==> config.mk <==
export PLATFORM = ihp-sg13g2
export DESIGN_NAME = seq_detector_param
export DESIGN_NICKNAME = d
export VERILOG_FILES = /design/src/rtl/seq_det_pkg.sv /design/src/rtl/seq_prefix_match.sv /design/src/rtl/seq_detector_param.sv
export SDC_FILE = /design/constraint.sdc
export NUM_CORES = 1
export LEC_CHECK = 0
export BUFFER_PORTS_ARGS = -buffer_cell sg13g2_buf_4
export CAP_MARGIN = 20
export CORE_MARGIN = 20
export CORE_UTILIZATION = 50
export CTS_CLUSTER_SIZE = 5
export DETAILED_ROUTE_END_ITERATION = 8
export PLACE_DENSITY = 0.83
export SYNTH_ARGS = -nofsm -noshare
export SYNTH_HDL_FRONTEND = slang
export SYNTH_SLANG_ARGS = --single-unit
==> constraint.sdc <==
create_clock -name clk -period 1.65 [get_ports clk]
set_input_delay 0.33 -clock clk [delete_from_list [all_inputs] [get_ports clk]]
set_output_delay 0.33 -clock clk [all_outputs]
set_load 0.05 [all_outputs]
==> src/rtl/seq_det_pkg.sv <==
// Shared constants and width helpers for the serial pattern detector.
package seq_det_pkg;

  function automatic int clog2(input int v);
    int r;
    r = 0;
    while ((1 << r) < v) r++;
    return r;
  endfunction

  // Width needed to hold a prefix length 0..pat_w inclusive.
  function automatic int pw_of(input int pat_w);
    return clog2(pat_w + 1);
  endfunction

  localparam int          DEF_PAT_W   = 4;
  localparam logic [15:0] DEF_PAT_RST = 16'h0009;
  localparam int          DEF_CNT_W   = 8;

endpackage

==> src/rtl/seq_prefix_match.sv <==
// Longest k such that the newest k history bits equal the first k pattern bits,
// limited to the number of history bits that are actually valid.
module seq_prefix_match
  import seq_det_pkg::*;
#(
  parameter  int PAT_W = DEF_PAT_W,
  localparam int PW    = pw_of(PAT_W)
) (
  input  logic [PAT_W-1:0] hist_n,
  input  logic [PW-1:0]    fill_n,
  input  logic [PAT_W-1:0] pattern,
  output logic [PW-1:0]    k
);

  logic [PAT_W:1] cand;

  // One comparator per candidate length; the pattern MSB is matched first.
  for (genvar j = 1; j <= PAT_W; j++) begin : g_len
    localparam logic [PW-1:0] LEN = PW'(j);
    assign cand[j] = (fill_n >= LEN) && (hist_n[j-1:0] == pattern[PAT_W-1 -: j]);
  end

  always_comb begin
    k = '0;
    for (int j = 1; j <= PAT_W; j++)
      if (cand[j]) k = PW'(j);
  end

endmodule

==> src/rtl/seq_detector_param.sv <==
// Serial bit-pattern detector: run-time loadable pattern, optional overlap,
// input qualifier and saturating match counter.
module seq_detector_param
  import seq_det_pkg::*;
#(
  parameter  int             PAT_W   = DEF_PAT_W,
  parameter  logic [PAT_W-1:0] PAT_RST = PAT_W'(DEF_PAT_RST),
  parameter  bit             OVERLAP = 1'b1,
  parameter  int             CNT_W   = DEF_CNT_W,
  localparam int             PW      = pw_of(PAT_W)
) (
  input  logic             clk,
  input  logic             reset,
  input  logic             in_valid,
  input  logic             input_bit,
  input  logic             pattern_load,
  input  logic [PAT_W-1:0] pattern_in,
  input  logic             count_clr,
  output logic [PW-1:0]    state,
  output logic             out,
  output logic [CNT_W-1:0] match_count
);

  localparam logic [PW-1:0] FILL_MAX = PW'(PAT_W);

  logic [PAT_W-1:0] pattern;
  logic [PAT_W-1:0] hist, hist_n;
  logic [PW-1:0]    fill, fill_n;
  logic [PW-1:0]    k;
  logic             accept, hit;

  always_comb begin
    hist_n = {hist[PAT_W-2:0], input_bit};
    fill_n = (fill == FILL_MAX) ? fill : fill + 1'b1;
    accept = in_valid && !pattern_load;
    hit    = (k == FILL_MAX);
  end

  seq_prefix_match #(.PAT_W(PAT_W)) u_match (
    .hist_n  (hist_n),
    .fill_n  (fill_n),
    .pattern (pattern),
    .k       (k)
  );

  always_ff @(posedge clk or negedge reset) begin
    if (!reset) begin
      pattern <= PAT_RST;
      hist    <= '0;
      fill    <= '0;
      state   <= '0;
      out     <= 1'b0;
    end else if (pattern_load) begin
      pattern <= pattern_in;
      hist    <= '0;
      fill    <= '0;
      state   <= '0;
      out     <= 1'b0;
    end else if (in_valid) begin
      hist  <= hist_n;
      // Non-overlap mode forgets history so the next match needs PAT_W fresh bits.
      fill  <= (hit && !OVERLAP) ? '0 : fill_n;
      state <= k;
      out   <= hit;
    end else begin
      out <= 1'b0;
    end
  end

  always_ff @(posedge clk or negedge reset) begin
    if (!reset)
      match_count <= '0;
    else if (count_clr)
      match_count <= '0;
    else if (accept && hit && (match_count != {CNT_W{1'b1}}))
      match_count <= match_count + 1'b1;
  end

endmodule

==> out/metrics.csv <==
metric;value;unit
TritonCTS clock tree;built;
Die H;108;um
# resized after CTS;0;
Critical Path Start Type;flip-flop;
Cells after Synth;138;
post-route cell area;2680;um^2
WL final;3880;um
main combinational cell family by area after synthesis;simple AND/OR/NAND/NOR gates;
Unique masters post-synth;29;
Fin Clk Skew;0.00902;ns
post-synth net total;148;
TritonCTS Buffers;5;
DRT antenna net count;0;
final core occ;61.1;%
critical-path cell list;xnor2_1, nand4_1, buf_1, nor3_1, mux2_1;
Initial DRC Count;111;
initial antenna violation count;0;
CTS clk-pin slew, worst paths;0.07;ns
vias in the first global route;1105;
Layout area overhead;14.7;%
mux share of post-synthesis cell area;6.22;%
GRT Residual Overflow;0;
simple-gate share of the synthesized area;28.0;%
worst stage delay on the critical path;0.28;ns
fin cells;167;
FF+latch count, synth;22;
min cycle time layout;1.21;ns
1st-pass router iterations;4;
Final HPWL DP;3070;um
Seq/Total Area, Yosys;46.2;%
Die Area;11700;um^2
vias per cell;6.43;
Die Wd;108;um
crit-path leading delay family;simple AND/OR/NAND/NOR gates;
Longest Clk Path Bufs;2;
mean routed wirelength per cell;23.2;um
port buffer count;21;
worst path arrival time;1.29;ns
crit end category;flip-flop;
H-tree Lvls;2;
kind of critical path;reg2reg;
Top-Level Pins;22;
sum of negative setup slack;0;ns
Hold-fix buffers, CTS;0;
share of layout cells above drive strength 1;18.6;%
gr usage total;4.98;%
max-fanout violation count;0;
# Taps;0;
worst min path class;in2reg;
CTS root buffer;buf_2;
FP Rows;17;
Post-Syn Area;2340;um^2
final cycle utilization of the critical path;73.2;%
worst path buffer plus inverter count;1;
DRC errors left;0;
status;complete, no violations;
RSZ-0062 raised after global routing;no;
Sink Count;22;
area after detailed placement;2620;um^2
detailed-route via count;1073;
Least-Margin Pin Slew;0.271;ns
Pleak;123;nW
Pwr per Cell Area;383;nW/um^2
Critical Path Fanout Max;7;
max_cap viols;0;
Setup Buffers After CTS;0;
Syn Area/Cell;16.9;um^2
CP Data Required Time;1.73;ns
RD Place Congestion;0.511;
global-route wire length before repair;6600;um
Initial Util;53.3;%
setup violators final;0;
largest net degree at the start of global routing;9;
xor/xnor share of the synthesized area;6.84;%
Fin. Hold Viols;0;
Tot Pwr;1.03;mW
nets;177;
core box area;4380;um^2
Worst IR Drop VDD;0.00446;V
ANT cells;0;
warnings from Yosys;1;
placed cells;160;
max-slew violation count;0;
clock latency on the worst-skew pair;0.20;ns
Compound-Gate Fraction of Synth Area;8.94;%
slowest cell on the critical path;dfrbpq_1;
Max Fclk;828;MHz
Slew Limit Headroom;89.2;%
## final timing paths
path,start,endpoint,slack (ns),cells past startpoint
hold reg to reg,hist[2]$_DFFE_PN0P_,hist[2]$_DFFE_PN0P_,0.32,2
setup reg to reg,hist[0]$_DFFE_PN0P_,match_count[4]$_DFFE_PN0P_,0.44,5
min in group asynchronous,reset,match_count[1]$_DFFE_PN0P_,0.34,1
max in group asynchronous,reset,match_count[4]$_DFFE_PN0P_,1.03,2
setup / recovery,hist[0]$_DFFE_PN0P_,match_count[4]$_DFFE_PN0P_,0.44,5
hold / removal,pattern_in[3],pattern[3]$_DFFE_PN1P_,0.27,2
## state kept, by name (all words and copies together) (netlist names)
| name | flops |
|---|---|
| match_count | 8 |
| hist | 3 |
| fill | 3 |
| out | 1 |
| pattern | 4 |
| state | 3 |
## where the power goes
part | total, mW | internal, mW | switching, mW
combinational | 0.0971 | 0.0461 | 0.0510
clock | 0.181 | 0.0644 | 0.116
sequential | 0.747 | 0.732 | 0.0155
## routing by layer
metal / wire, um / GRT usage [%]
Metal5: 0 / 0
Metal4: 98 / 0
Metal3: 1670 / 7.47
Metal2: 2110 / 13.2
## per-stage QoR
step / hold WS, ns / setup WS [ns]
after global placement: 0.301 / 0.325
after global routing: 0.248 / 0.345
final: 0.267 / 0.442
after detailed placement: 0.306 / 0.312
after floorplan: 0.291 / 0.485
after CTS: 0.265 / 0.455
## layout by cell type, fill, tap and decap left out, types with 2 or more instances in the layout
cell	instances
nand4_1	4
buf_1	7
mux2_1	8
nand2b_1	6
or2_1	2
a21o_1	3
xor2_1	6
and4_1	3
xnor2_1	5
dfrbpq_1	22
buf_4	21
nor2_1	16
nand2_1	11
buf_2	5
nor3_1	3
inv_1	6
and2_1	2
nor2b_1	6
o21ai_1	4
nor4_2	4
nand3_1	5
a221oi_1	3
a21oi_1	10
## cells in the mapped netlist
cell / count / area (um^2)
dfrbpq_1: 22 / 1080
nor2_1: 16 / 116
nand2_1: 11 / 79.8
a21oi_1: 10 / 90.7
mux2_1: 8 / 145
nand2b_1: 6 / 54.4
nor2b_1: 6 / 54.4
xor2_1: 6 / 87.1
nand3_1: 5 / 45.4
xnor2_1: 5 / 72.6
inv_1: 4 / 21.8
nand4_1: 4 / 43.5
nor4_2: 4 / 87.1
o21ai_1: 4 / 36.3
a21o_1: 3 / 38.1
a221oi_1: 3 / 43.5
and4_1: 3 / 43.5
buf_1: 3 / 21.8
nor3_1: 3 / 27.2
and2_1: 2 / 18.1
or2_1: 2 / 18.1
and3_1: 1 / 12.7
buf_2: 1 / 9.07
buf_4: 1 / 14.5
buf_8: 1 / 23.6
nand3b_1: 1 / 12.7
nor3_2: 1 / 16.3
nor4_1: 1 / 10.9
or3_1: 1 / 12.7
## cell families after synthesis
logic type,Yosys count
mux,8
compound gates,20
flops,22
buf+inv,10
xor+xnor,11
simple gates,67
## cell type report
class	count	area, um^2
timing repair buffer	28	356
clock buffer	5	45.4
clock inverter	2	10.9
sequential	22	1080
multi-input combinational	106	1170
fill	222	1700
inverter	4	21.8
Power figures use the tool's default switching activity.
